==> src/rtl/hold_capture_reader.sv <==
// rtl/hold_capture_reader.sv - hold register with a capture queue drained by a ready/valid reader
//
// Purpose:
//   Every cycle with a nonzero capture enable b loads a into the hold register y.
//   The same capture is also pushed into a DEPTH-entry FIFO. A reader drains that FIFO
//   with a valid/ready handshake. A capture that finds the queue full, with no pop in the
//   same cycle, is dropped and sets a sticky overflow flag.
//
// Ports:
//   clock    in   single clock, rising edge
//   reset    in   synchronous, active-high
//   a        in   [WIDTH] capture data
//   b        in   [WIDTH] capture enable (capture when b != 0)
//   y        out  [WIDTH] last captured a
//   rd_valid out  queue head valid (count != 0)
//   rd_ready in   reader accepts head
//   rd_data  out  [WIDTH] queue head, 0 when empty
//   count    out  [$clog2(DEPTH)+1] queue occupancy
//   overflow out  sticky dropped-capture flag

module hold_capture_reader #(
  parameter int WIDTH = 8,
  parameter int DEPTH = 4
) (
  input  logic                   clock,
  input  logic                   reset,
  input  logic [WIDTH-1:0]       a,
  input  logic [WIDTH-1:0]       b,
  output logic [WIDTH-1:0]       y,
  output logic                   rd_valid,
  input  logic                   rd_ready,
  output logic [WIDTH-1:0]       rd_data,
  output logic [$clog2(DEPTH):0] count,
  output logic                   overflow
);

  localparam int AW = $clog2(DEPTH);
  localparam int CW = AW + 1;

  logic [WIDTH-1:0] mem_q [DEPTH];
  logic [AW-1:0]    wr_ptr_q, wr_ptr_d;
  logic [AW-1:0]    rd_ptr_q, rd_ptr_d;
  logic [CW-1:0]    count_q, count_d;
  logic [WIDTH-1:0] y_q, y_d;
  logic             ovf_q, ovf_d;

  logic cap;
  logic pop;
  logic full;
  logic push;

  assign cap  = (b != '0);
  assign pop  = rd_valid && rd_ready;
  assign full = (count_q == CW'(DEPTH));
  // A pop in the same cycle frees the slot the push needs, so a full queue still accepts.
  assign push = cap && (!full || pop);

  always_comb begin
    wr_ptr_d = wr_ptr_q;
    rd_ptr_d = rd_ptr_q;
    count_d  = count_q;
    y_d      = y_q;
    ovf_d    = ovf_q;

    if (cap) begin
      y_d = a;
    end
    if (cap && !push) begin
      ovf_d = 1'b1;
    end
    // Pointer width is exactly log2(DEPTH), so the increments wrap modulo DEPTH.
    if (push) begin
      wr_ptr_d = wr_ptr_q + AW'(1);
    end
    if (pop) begin
      rd_ptr_d = rd_ptr_q + AW'(1);
    end
    case ({push, pop})
      2'b10:   count_d = count_q + CW'(1);
      2'b01:   count_d = count_q - CW'(1);
      default: count_d = count_q;
    endcase
  end

  always_ff @(posedge clock) begin
    if (reset) begin
      wr_ptr_q <= '0;
      rd_ptr_q <= '0;
      count_q  <= '0;
      y_q      <= '0;
      ovf_q    <= 1'b0;
    end else begin
      wr_ptr_q <= wr_ptr_d;
      rd_ptr_q <= rd_ptr_d;
      count_q  <= count_d;
      y_q      <= y_d;
      ovf_q    <= ovf_d;
    end
  end

  // Storage needs no reset: entries are only visible through count, which reset clears.
  always_ff @(posedge clock) begin
    if (!reset && push) begin
      mem_q[wr_ptr_q] <= a;
    end
  end

  assign y        = y_q;
  assign count    = count_q;
  assign overflow = ovf_q;
  assign rd_valid = (count_q != '0);
  assign rd_data  = rd_valid ? mem_q[rd_ptr_q] : '0;

endmodule

==> config.mk <==
export PLATFORM = asap7
export DESIGN_NAME = hold_capture_reader
export DESIGN_NICKNAME = d
export VERILOG_FILES = /design/src/rtl/hold_capture_reader.sv
export SDC_FILE = /design/constraint.sdc
export NUM_CORES = 1
export LEC_CHECK = 0
export BUFFER_PORTS_ARGS = -buffer_cell BUFx3_ASAP7_75t_R
export CAP_MARGIN = 20
export CORE_AREA = 2 2 10.2 10.4
export CORNER = TC
export CTS_BUF_LIST = BUFx8_ASAP7_75t_R
export DETAILED_ROUTE_END_ITERATION = 16
export DIE_AREA = 0 0 12.2 12.4
export HOLD_SLACK_MARGIN = 10.0
export MAX_ROUTING_LAYER = M5
export PLACE_DENSITY = 0.77
export SLEW_MARGIN = 20
export SYNTH_ARGS = -nofsm -noshare
export SYNTH_HDL_FRONTEND = slang
export SYNTH_SLANG_ARGS = --single-unit
==> constraint.sdc <==
# times in ps, capacitances in fF
create_clock -name clock -period 250 [get_ports clock]
set_input_delay 37.5 -clock clock [delete_from_list [all_inputs] [get_ports clock]]
set_output_delay 37.5 -clock clock [all_outputs]
set_load 5 [all_outputs]
# Yosys cells after proc, flatten, opt, wreduce, memory -nomap -nowiden
# Memory sizes are Yosys's and may differ from the RTL's. A register that Yosys moved wholly into a read port is not among the register bits.
# Index checks and enable logic that the tools add are counted.
[totals] reg_bits=16 ram_bits=32 in_bits=19 output_inout_bits=21 elab_cells=30 n_memories=1
[memory_table] memory="mem_q" words=4 width=8 read_ports=1 rd_clocked_by_memory_dff=1 write_ports=1 line="40" rtl="logic [WIDTH-1:0] mem_q [DEPTH];"
[op_classes] n_addsub=4 eq_ne=3 n_mux=6 n_reduce_logical=11
[ops] operator="$mux W8" n=1
[ops] operator="$reduce_bool A8 Y1" n=1
[ops] operator="$pmux W3 S2" n=1
[ops] operator="$add A2 B1 Y2 const B" n=2
[ops] operator="$logic_and A1 B1 Y1" n=4
[ops] operator="$mux W2" n=2
[ops] operator="$add A3 B1 Y3 const B" n=1
[ops] operator="$eq A3 B3 Y1 const B" n=1
[ops] operator="$logic_not A1 Y1" n=3
[ops] operator="$reduce_bool A3 Y1" n=1
[ops] operator="$sub A3 B1 Y3 const B" n=1
[ops] operator="$eq A2 B1 Y1 const B" n=1
[ops] operator="$eq A2 B2 Y1 const B" n=1
[ops] operator="$mux W1" n=2
[ops] operator="$reduce_bool A2 Y1" n=1
[ops] operator="$logic_or A1 B1 Y1" n=1

# Depth between registers and ports, before layout
# Gate-level depths: netlist of run 1.
[logic_depth] ltp_word=7 ltp_mapped=6 ltp_nobuf=4

# Worst setup path before layout of run 1
# Ideal clock, no wire load.
[synth_path] path_kind="input to register" startpoint="in b[1]" endpoint="reg count_q[1], in the netlist count[1]" setup_time_ps=17.7 t_arrival_ps=208.6 t_required_ps=232.3 path_slack_ps=23.7 cell_stages=6 path_buffers=2 path_cell_list="OR4x1 BUFx6f BUFx4f OR5x1 AOI21x1 OA21x2"
[synth_between] elab_chain_cells=4 word_cells_on_any_way=6 classes_between="eq/ne (2); mux (1); reduce/logical (3)"
[synth_rtl] element="start: declaration" line="28" rtl="input logic [WIDTH-1:0] b,"
[synth_rtl] element="$reduce_bool A8 Y1 *" line="52" rtl="assign cap = (b != '0);"
[synth_rtl] element="$logic_and A1 B1 Y1 *" line="56" rtl="assign push = cap && (!full || pop);"
[synth_rtl] element="$eq A2 B1 Y1 / $eq A2 B2 Y1 (equally long branches)" line="78" rtl="case ({push, pop})"
[synth_rtl] element="$pmux W3 S2 / $reduce_bool A2 Y1 (equally long branches)"
[synth_rtl] element="end signal: assignment" line="95" rtl="count_q <= count_d;"
[synth_rtl] element="end: declaration" line="43" rtl="logic [CW-1:0] count_q, count_d;"
# Every way passes the cells marked *; elsewhere a longest branch is shown, timed or not.
# A chain may end at the register's enable or synchronous reset.

==> key figures, run 1 <==
Finish
  • Proportion of layout cells with a drive suffix above 1: between 40% and 50%
  • Final Util: 65.6%
  • Fin area: 43.1 sq um
  • Layout net count: 341
  • Final cell count without fillers: 383
  • Commonest non-fill, non-tap cell in the layout: DFFHQNx1
  • Layout Area Growth over Synthesis: 20.5%
  • Most frequent cells in the layout: DFFHQNx1, BUFx3, INVx1
  • Antenna cell count: 0

Worst setup path
  • Max stage delay cell, worst path: DFFHQNx1
  • Critical Path, Cell by Cell: BUFx10 -> NAND2x1 -> OA211x2 -> OA21x2 -> BUFx6f
  • Buf/Inv on CP: 2
  • CP Capture Type: primary output
  • CP Capture Point: rd_data[5]
  • Crit path max-delay family: compound AO/OA/AOI/OAI gates
  • RR Endpoint: mem_q[0][7]
  • R2r worst-path depth: 6
  • CP Launch Type: flip-flop
  • Critical path arrival: ~240 ps
  • WS Path Type: flip-flop to primary output
  • Worst-path fanout max: 32
  • Worst R2R Start: count[0]
  • R2R Setup Slk: -0.4 ps
  • Crit. path cell count: 5
  • CP max stage delay: 55 ps
  • CP required: roughly 210 ps

Detailed routing
  • Vias per inst: 6.44
  • Routed WL: 673 um
  • Final ANT Viol Nets: 0
  • Drt initial violations: 69
  • Wire length per cell: between 1.5 and 2 um
  • Vias: about 2.5k
  • Drt first pass iters: 3
  • DRC violation count after routing: 0

Synth
  • Sequential share of the synthesized area: between 40% and 50%
  • #FFs+latches synth: 50
  • Cell count after synthesis: 272
  • Syn. warnings: 1
  • Syn nets: 291
  • Syn Std Cell Area: 35.7 sq um
  • Distinct cells, synth: 32
  • Synth top area cells: DFFHQNx1, OA211x2, OA21x2, AOI21x1, NAND2x1
  • Synthesized area per cell: 0.131 sq um
  • Post-synth top area cell: DFFHQNx1
  • Share of the synthesized area in the top cell type: 40.8%

Clock network
  • # clock sinks: 50
  • Latest clock arrival within the worst-skew pair: 50 ps
  • CTS root buf: BUFx8
  • TritonCTS clock tree: done
  • Clock transition at path regs: a little under 20 ps
  • CTS H-tree depth: 2
  • CTS Buf Count: 5
  • CTS Buffer Depth: 2

STA
  • Max Slew Vio Count: 0
  • Unrepaired setup endpoints after global routing: true
  • Setup violations, final: 10
  • Worst slew margin: 81.2%
  • Crit path time final: 276 ps
  • Setup Skew: 3.59 ps
  • Final worst-path cycle share: 110%
  • Max Freq: 3630 MHz
  • Least-Margin Pin Slew: 60.3 ps
  • Count of final hold-check violations: 0
  • Final WS setup: -25.5 ps

Status
  • Failing checks: negative setup slack
  • Status: complete, but fails checks

Floorplan
  • Die width: 12.2 um
  • Starting Density: 54.5%
  • Std cell rows: 30
  • # IOs: 40
  • Die Ht: 12.4 um
  • Die area: 151 sq um
  • Total core area: roughly 66 sq um

Power and ir drop
  • Leak Pwr: 0.0397 uW
  • Power Density: 18300 nW/um^2
  • Peak supply drop: 3.90 mV

Place
  • RD Place Congestion: 0.593
  • Dpl cell area: just over 40 sq um
  • Cells after DPL: 372
  • IO buf count: 39
  • Post-DP HPWL: 545 um

GRT
  • Total Routing Usage GR: 7.18%
  • Vias in the first global route: ~2.4k
  • Pin count of the biggest net entering global routing: 33
  • First-pass GRT wire length: 1080 um
  • Gr ovfl total: 0

Job
  • Max_cap viols: 0

Worst hold path
  • HP Class: primary input to flip-flop
  • Worst Hold Launch: a[2]
per-layer routing:
layer,GRT usage [%],vias to the layer above,wire length [um]
M1,-,1029,-
M2,11.2,1318,270
M3,10.9,102,314
M4,2.51,19,58
M5,2.32,0,28
M6,-,0,0
M7,-,-,0
where the power goes:
part / total (uW) / internal (uW) / switching, uW
clock network: 152 / 72.8 / 79.1
registers: 360 / 329 / 30.5
logic: 275 / 154 / 121
worst register-to-register path, stage by stage, from the launching register on:
cell	delay, ps
DFFHQNx1	69
BUFx3	29
NAND2x1	30
OA22x2	44
BUFx6f	31
AND3x1	30
AOI21x1	10
flip-flops by register name (all words and copies together) (netlist names), named ones only:
name      flops
mem_q        32
overflow      1
wr_ptr_q      2
count         3
rd_ptr_q      2
y             8
area by class of cell:
type	instances	area, sq um
Clock buffer	5	0.875
Clock inverter	3	0.204
Sequential cell	50	14.6
Timing Repair Buffer	59	6.02
Multi-Input combinational cell	171	18.1
Tap cell	60	1.75
Fill cell	365	22.6
Inverter	35	1.53
cell usage after synthesis (all sizes together):
library cell,instances
AND3,5
BUF,16
OR4,4
NAND2,21
AND5,1
OAI22,1
XNOR2,4
OA21,26
OR2,9
OR5,1
NOR2,3
OAI21,1
DFFHQN,50
NOR3,1
OA22,1
AND2,8
INV,35
AND4,3
OA211,25
AOI21,19
OR3,20
OA221,2
AO21,15
NAND3,1
cells by family (layout without fill, tap and decap cells):
| logic type | Yosys count | after routing | synth area share, % |
|---|---|---|---|
| buffers and inverters | 51 | 102 | 8.94 |
| AND/OR/NAND/NOR | 77 | 77 | 20.2 |
| AO/OA/AOI/OAI | 90 | 90 | 28.2 |
| flip-flops | 50 | 50 | 40.8 |
| XOR/XNOR | 4 | 4 | 1.84 |
worst min-delay path by stage:
| stage | endpoint | slack, ps | cells after the start |
|---|---|---|---|
| 3_3_place_gp | overflow | 53 | 2 |
| 4_1_cts | mem_q[0][2] | 12 | 2 |
| 5_1_grt | mem_q[0][2] | 12 | 2 |
| 2_1_floorplan | overflow | 32 | 1 |
| 6_report | mem_q[0][2] | 13 | 2 |
| 3_5_place_dp | overflow | 53 | 2 |
through the flow:
stage / setup TNS, ps / power (uW) / setup WS (ps) / hold WS [ps]
after floorplan: 0 / 577 / 23.7 / 32.2
after global placement: 0 / 625 / 4.68 / 52.9
after detailed placement: 0 / 628 / 3.02 / 53.1
after CTS: -182 / 789 / -23.2 / 12.1
after global routing: -252 / 810 / -31.6 / 11.7
final: -190 / 787 / -25.5 / 12.5
what timing repair did:
| action | 4_1_cts | 5_1_grt |
|---|---|---|
| pin swaps | 1 | 0 |
| gates resized for setup | 20 | 0 |
| hold endpoints to repair | 1 | 0 |
| setup endpoints to repair | 9 | 10 |
| hold buffers | 1 | 0 |
| setup buffers | 1 | 1 |
(Power assumes the default switching activity.)
==> run 2: changes to the inputs <==
- ABC_AREA: not set -> 1
- CORE_AREA: 2 2 10.2 10.4 -> 2 2 10.3 10.5
- DIE_AREA: 0 0 12.2 12.4 -> 0 0 12.3 12.5
- TNS_END_PERCENT: not set -> 20
==> run 2 against run 1 <==
  * The flow still finishes with violations (negative setup slack)
  * Combinational power up 17%
  * Global-route usage up 0.58 points
  * Highest routed layer unchanged
  * Clock skew down 1.2 ps
  * Final cell count up 4.2%
  * First-iteration DRC count down 61%
  * Via count up 3.7%
  * Sequential power up 3%
  * Routed wire length up 7.1%
==> key figures, run 2 <==
Clock network
  • CTS H-tree depth: 2 (unchanged)
  • CTS Buf Count: 5 (unchanged)
  • # clock sinks: 50 (unchanged)
  • Clock transition at path regs: 17 ps (-3 ps)
  • Latest clock arrival within the worst-skew pair: 48 ps (-2 ps)
  • CTS Buffer Depth: 2 (unchanged)
  • CTS root buf: BUFx8
  • TritonCTS clock tree: done

Place
  • IO buf count: 39 (unchanged)
  • Post-DP HPWL: 565 um (+3.7%)
  • Dpl cell area: 42.5 sq um (+3.6%)
  • Pre-CTS setup slack: 1.08 ps (-1.94 ps)
  • RD Place Congestion: 0.607 (+2.4%)
  • Cells after DPL: 388 (+4.3%)

Power and ir drop
  • Switch share: 32.9% (+3.7 points)
  • Pint: 569 uW (+2.2%)
  • Net Sw Power: 279 uW (+21%)
  • Comb power frac: 38.1% (+3.1 points)
  • Share of total power in sequential cells: 43.8% (-1.9 points)
  • Peak supply drop: 4.51 mV (+16%)
  • Overall Power: 848 uW (+7.8%)
  • Power Density: 19100 nW/um^2 (+4.7%)
  • Leak Pwr: 0.0388 uW (-2.3%)
  • Clk pwr share: 18.1% (-1.2 points)

Worst setup path
  • CP required: 213 ps (about the same)
  • Critical path arrival: 232 ps (-6 ps)
  • WS Path Type: flip-flop to primary output
  • Critical Path, Cell by Cell: BUFx6f -> AO21x1 -> AO21x1 -> AOI21x1 -> BUFx3
  • R2R Setup Slk: 1 ps (about the same)
  • CP max stage delay: 64 ps (+9 ps)
  • RR Endpoint: mem_q[2][2]
  • Worst-path fanout max: 10 (-69%)
  • CP Capture Point: rd_data[0]
  • R2r worst-path depth: 8 (+2)
  • Most used cell, CP: AO21x1
  • CP Capture Type: primary output
  • Worst R2R Start: count[1]
  • Max stage delay cell, worst path: DFFHQNx1
  • CP Launch Type: flip-flop

Finish
  • Layout net count: 359 (+5.3%)
  • FILL cells: 355 (-2.7%)
  • Fin area: 44.3 sq um (+2.9%)
  • Largest Register: mem_q
  • Final cell count without fillers: 399 (+4.2%)
  • Most frequent cells in the layout: BUFx3, DFFHQNx1, AO21x1
  • Proportion of layout cells with a drive suffix above 1: 36.0% (-10 points)
  • Antenna cell count: 0 (unchanged)
  • Layout Area Growth over Synthesis: 20.6% (about the same)
  • Largest register FFs: 32 (unchanged)
  • Commonest non-fill, non-tap cell in the layout: BUFx3

Synth
  • Dominant synthesized flop cell: DFFHQNx1
  • Commonest cells in the netlist: DFFHQNx1, INVx1, AO21x1, OAI21x1, NAND2x1
  • Post-synth top area cell: DFFHQNx1
  • Synth top area cells: DFFHQNx1, OAI21x1, AO21x1, NAND2x1, AO21x2
  • Share of the synthesized area in the top cell type: 39.7% (-1.1 points)
  • Most frequent cell after synthesis: DFFHQNx1
  • Cell count after synthesis: 283 (+4.0%)
  • Syn. warnings: 1 (unchanged)
  • Sequential share of the synthesized area: 39.7% (-1.1 points)
  • Syn Std Cell Area: 36.8 sq um (+2.9%)
  • Syn nets: 302 (+3.8%)
  • Distinct cells, synth: 25 (-22%)
  • Synthesized area per cell: 0.130 sq um (-1.1%)
  • Ys async rst share: 0% (unchanged)
  • #FFs+latches synth: 50 (unchanged)

Detailed routing
  • Vias per inst: 6.41 (-0.47%)
  • Wire length per cell: 1.81 um (+2.8%)
  • Vias: 2559 (+3.7%)
  • Routed WL: 721 um (+7.1%)
  • Drt initial violations: 27 (-61%)
  • DRC violation count after routing: 0 (unchanged)
  • Final ANT Viol Nets: 0 (unchanged)
  • Drt first pass iters: 3 (unchanged)

GRT
  • GRT M2 Usage: 12.3% (+1.1 points)
  • Total Routing Usage GR: 7.76% (+0.58 points)
  • Grt M4 use: 1.93% (-0.59 points)
  • Pin count of the biggest net entering global routing: 15 (-55%)
  • GR peak layer: M2
  • First-pass GRT wire length: 1170 um (+8.5%)
  • M3 Use GR: 12.2% (+1.2 points)
  • Gr ovfl total: 0 (unchanged)
  • Vias in the first global route: 2518 (+5.6%)

STA
  • Final worst-path cycle share: 108% (-2.5 points)
  • Final WS setup: -19.3 ps (+6.21 ps)
  • Unrepaired setup endpoints after global routing: true
  • Setup Skew: 2.37 ps (-1.22 ps)
  • Least-Margin Pin Slew: 98.6 ps (+38.3 ps)
  • Setup violations, final: 8 (-2)
  • Max Slew Vio Count: 0 (unchanged)
  • Count of final hold-check violations: 0 (unchanged)
  • Worst slew margin: 69.2% (-12 points)
  • Worst hold slack: 14.7 ps (+2.19 ps)
  • Crit path time final: 269 ps (-6.21 ps)
  • Max Freq: 3710 MHz (+2.3%)

Status
  • Status: complete, but fails checks
  • Failing checks: negative setup slack

Floorplan
  • Starting Density: 55.3% (+0.82 points)
  • Std cell rows: 30 (unchanged)
  • Total core area: 66.5 sq um (+1.3%)
  • Die Ht: 12.5 um (+0.81%)
  • Die width: 12.3 um (+0.82%)
  • # IOs: 40 (unchanged)
  • Die area: 154 sq um (+1.6%)

Job
  • Max_cap viols: 0 (unchanged)

Worst hold path
  • HP Class: primary input to flip-flop
==> run 2: changes by cell type after synthesis, moves of 13 or more <==
| cell | change |
|---|---|
| AO21x2 | +13 |
| OA21x2 | -18 |
| AO21x1 | +28 |
| OAI21x1 | +34 |
| OA211x2 | -17 |
| OR3x1 | -18 |
==> run 2: cell families (layout without fill, tap and decap cells) <==
group	count (synthesis)	count (layout)	share of synthesized area, %
buffers and inverters	52	108	8.49
xor gates and xnor gates	1	1	0.436
AOI/OAI and AO/OA	118	118	33.5
DFF	50	50	39.7
and+or+nand+nor	62	62	17.9
==> run 2: power groups by stage <==
stage / registers [uW] / logic (uW) / clock network, uW
6_report: 372 / 323 / 153
5_1_grt: 376 / 338 / 161
4_1_cts: 372 / 322 / 154
3_5_place_dp: 380 / 311 / 0
3_3_place_gp: 379 / 308 / 0
2_1_floorplan: 374 / 250 / 0
==> run 2: critical path, delay by kind of cell, from the launching register on <==
| kind | cells | cell delay [ps] |
|---|---|---|
| compound gates | 3 | 61 |
| buf+inv | 2 | 55 |
| flops | 1 | 64 |
==> run 2: repair_timing <==
action	in CTS	in global routing
hold buffers	1	0
endpoints found under the hold margin	2	0
gates resized for setup	7	3
pin swaps	7	2
setup buffers	4	0
endpoints found under the setup margin	9	39
cloned	0	0
==> run 2: per-layer routing <==
layer	routed length [um]	part of all wire, %
M2	264	37
M3	355	49
M4	57	7.9
M5	43	6.0
M6	0	0
M7	0	0
==> run 2: layout make-up <==
class / instances / area, sq um / share of cell area [%]
Sequential cell: 50 / 14.6 / 32.9
Clock buffer: 6 / 1.05 / 2.37
Tap cell: 60 / 1.75 / 3.95
Timing Repair Buffer: 61 / 5.85 / 13.2
Multi-Input combinational cell: 181 / 19.1 / 43.1
Inverter: 41 / 1.98 / 4.47
==> run 2: stage by stage <==
step,TNS (ps),util (%)
floorplan,-16.8,-
global placement,0,63.9
detailed placement,0,63.9
CTS,-138,66.5
global route,-341,66.7
finish,-143,66.7
==> run 2: worst min-delay path by stage <==
stage | from | endpoint | slack (ps) | depth (start not counted)
floorplan | reset | count[0] | 32 | 1
global placement | reset | count[0] | 55 | 2
detailed placement | reset | count[0] | 55 | 2
CTS | a[1] | mem_q[0][1] | 14 | 3
global route | a[1] | mem_q[0][1] | 15 | 3
finish | a[1] | mem_q[0][1] | 15 | 3
==> run 3: changes to the inputs <==
- ABC_AREA: 1 -> 0
- CORE_AREA: 2 2 10.3 10.5 -> 2 2 10.2 10.4
- DIE_AREA: 0 0 12.3 12.5 -> 0 0 12.2 12.4
==> run 3 against run 2 <==
  * The run still ends with negative setup slack unresolved
  * Sequential power decreased by 3%
  * Power shrank 7.5%
  * Largest cell class unchanged
  * Final cell count decreased by 4.5%
  * Combinational power down 16%
  * Hold slack lost 1.9 ps
  * Maximum frequency shrank 2.3%
  * Sequential cell count did not move
  * Critical path depth unchanged
  * Register-to-register slack improved by 9.6 ps
  * Critical path type unchanged
==> key figures, run 3 (synthesis results as in run 1) <==
Status
  • Status: complete, but fails checks
  • Failing checks: negative setup slack

Detailed routing
  • Vias: 2454 (-4.1%)
  • M4 Wirelength: 57 um (unchanged)
  • Final ANT Viol Nets: 0 (unchanged)
  • Drt initial violations: 80 (+200%)
  • Routed WL: 668 um (-7.4%)
  • Wire length per cell: 1.75 um (-3.0%)
  • M2 wire length: 270 um (+2.3%)
  • Vias per inst: 6.44 (+0.43%)
  • M3 wire length: 311 um (-12%)
  • DRC violation count after routing: 0 (unchanged)
  • Drt first pass iters: 3 (unchanged)

Floorplan
  • Die area: 151 sq um (-1.6%)
  • Std cell rows: 30 (unchanged)
  • # IOs: 40 (unchanged)
  • Total core area: 65.6 sq um (-1.3%)
  • Starting Density: 54.5% (-0.82 points)
  • Die width: 12.2 um (-0.81%)
  • Die Ht: 12.4 um (-0.80%)

Worst setup path
  • WS Path Type: flip-flop to primary output
  • CP max stage delay: 55 ps (-9 ps)
  • Max stage delay cell, worst path: DFFHQNx1
  • Worst-path fanout max: 32 (+22)
  • CP required: 213 ps (about the same)
  • Buf/Inv on CP: 2 (unchanged)
  • CP Launch Type: flip-flop
  • Worst R2R Start: count[1]
  • Crit path max-delay family: compound AO/OA/AOI/OAI gates
  • Critical path arrival: 238 ps (+6 ps)
  • CP Capture Type: primary output
  • Critical Path, Cell by Cell: BUFx10 -> NAND2x1 -> OA211x2 -> OA21x2 -> BUFx6f

Place
  • Pre-CTS setup slack: 3.02 ps (+1.94 ps)
  • Cells after DPL: 372 (-4.1%)
  • RD Place Congestion: 0.593 (-2.3%)
  • IO buf count: 39 (unchanged)
  • Dpl cell area: 41.0 sq um (-3.4%)
  • Post-DP HPWL: 545 um (-3.5%)

Finish
  • Final Util: 65.4% (-1.3 points)
  • Fin area: 42.9 sq um (-3.2%)
  • Layout Area Growth over Synthesis: 20.0%
  • Layout net count: 339 (-5.6%)
  • Commonest non-fill, non-tap cell in the layout: DFFHQNx1
  • Largest Register: mem_q
  • Largest register FFs: 32 (unchanged)
  • Most frequent cells in the layout: DFFHQNx1, BUFx3, INVx1
  • Final cell count without fillers: 381 (-4.5%)
  • Antenna cell count: 0 (unchanged)
  • Proportion of layout cells with a drive suffix above 1: 46.4% (+10 points)

GRT
  • Gr ovfl total: 0 (unchanged)
  • Pin count of the biggest net entering global routing: 33 (+18)
  • Total Routing Usage GR: 7.14% (-0.63 points)
  • First-pass GRT wire length: 1080 um (-8.4%)
  • Vias in the first global route: 2366 (-6.0%)

STA
  • Final worst-path cycle share: 110% (+2.6 points)
  • Max Slew Vio Count: 0 (unchanged)
  • Max Freq: 3630 MHz (-2.3%)
  • Unrepaired setup endpoints after global routing: true
  • Final WS setup: -25.7 ps (-6.42 ps)
  • Setup Skew: 3.47 ps (+1.09 ps)
  • Count of final hold-check violations: 0 (unchanged)
  • Least-Margin Pin Slew: 62.6 ps (-36.1 ps)
  • Setup violations, final: 9 (+1)
  • Crit path time final: 276 ps (+6.42 ps)
  • Worst slew margin: 80.4% (+11 points)

Power and ir drop
  • Power Density: 18300 nW/um^2 (-4.5%)
  • Comb power frac: 34.7% (-3.4 points)
  • Switch share: 29.3% (-3.6 points)
  • Net Sw Power: 230 uW (-18%)
  • Share of total power in sequential cells: 45.9% (+2.1 points)
  • Leak Pwr: 0.0395 uW (+1.9%)
  • Clk pwr share: 19.4% (+1.3 points)
  • Peak supply drop: 3.90 mV (-14%)
  • Pint: 554 uW (-2.5%)

Clock network
  • CTS Buf Count: 5 (unchanged)
  • Setup Buffers After CTS: 0 (-4)
  • CTS H-tree depth: 2 (unchanged)
  • Latest clock arrival within the worst-skew pair: 50 ps (about the same)
  • TritonCTS clock tree: done
  • CTS root buf: BUFx8
  • CTS Buffer Depth: 2 (unchanged)
  • # clock sinks: 50 (unchanged)
  • Clock transition at path regs: 20 ps (+3 ps)

Worst hold path
  • HP Class: primary input to flip-flop
  • Worst Hold Launch: a[2]

Job
  • Max_cap viols: 0 (unchanged)
-- run 3: per-layer routing --
layer / GRT usage [%] / vias to the layer above / part of all wire [%]
M4: 2.51 / 21 / 8.5
M7: - / - / 0
M6: - / 0 / 0
M2: 11.1 / 1313 / 40
M3: 10.8 / 95 / 47
M1: - / 1025 / -
M5: 2.32 / 0 / 4.3
-- run 3: area by class of cell --
class / count / area [sq um]
Fill cell: 361 / 22.7
Multi-Input combinational cell: 171 / 18.1
Sequential cell: 50 / 14.6
Timing Repair Buffer: 57 / 5.85
Tap cell: 60 / 1.75
Inverter: 35 / 1.55
Clock buffer: 5 / 0.875
Clock inverter: 3 / 0.204
-- run 3: what timing repair did --
action                                 CTS  global route
hold buffers                             1             0
endpoints found under the hold margin    1             0
setup endpoints to repair                9            10
gates resized for setup                 20             1
pin swaps                                1             0
-- run 3: power groups by stage --
stage	combinational, uW	clock, uW	sequential (uW)
after floorplan	212	0	366
after global placement	257	0	368
after detailed placement	259	0	368
after CTS	274	153	360
after global routing	285	160	363
final	272	152	360
-- run 3: path summary, 6_finish.rpt --
check                      to  slack, ps  cells past startpoint
setup / recovery   rd_data[5]        -26                      5
hold / removal    mem_q[0][2]         13                      2
setup reg to reg  mem_q[0][7]         11                      5
hold reg to reg      overflow         53                      1
-- run 3: stage by stage --
step | TNS [ps] | total power [uW] | hold WS [ps]
global placement | 0 | 625 | 52.9
detailed placement | 0 | 628 | 53.1
global route | -249 | 807 | 11.7
finish | -191 | 784 | 12.8
CTS | -183 | 787 | 12.1
floorplan | 0 | 577 | 32.2
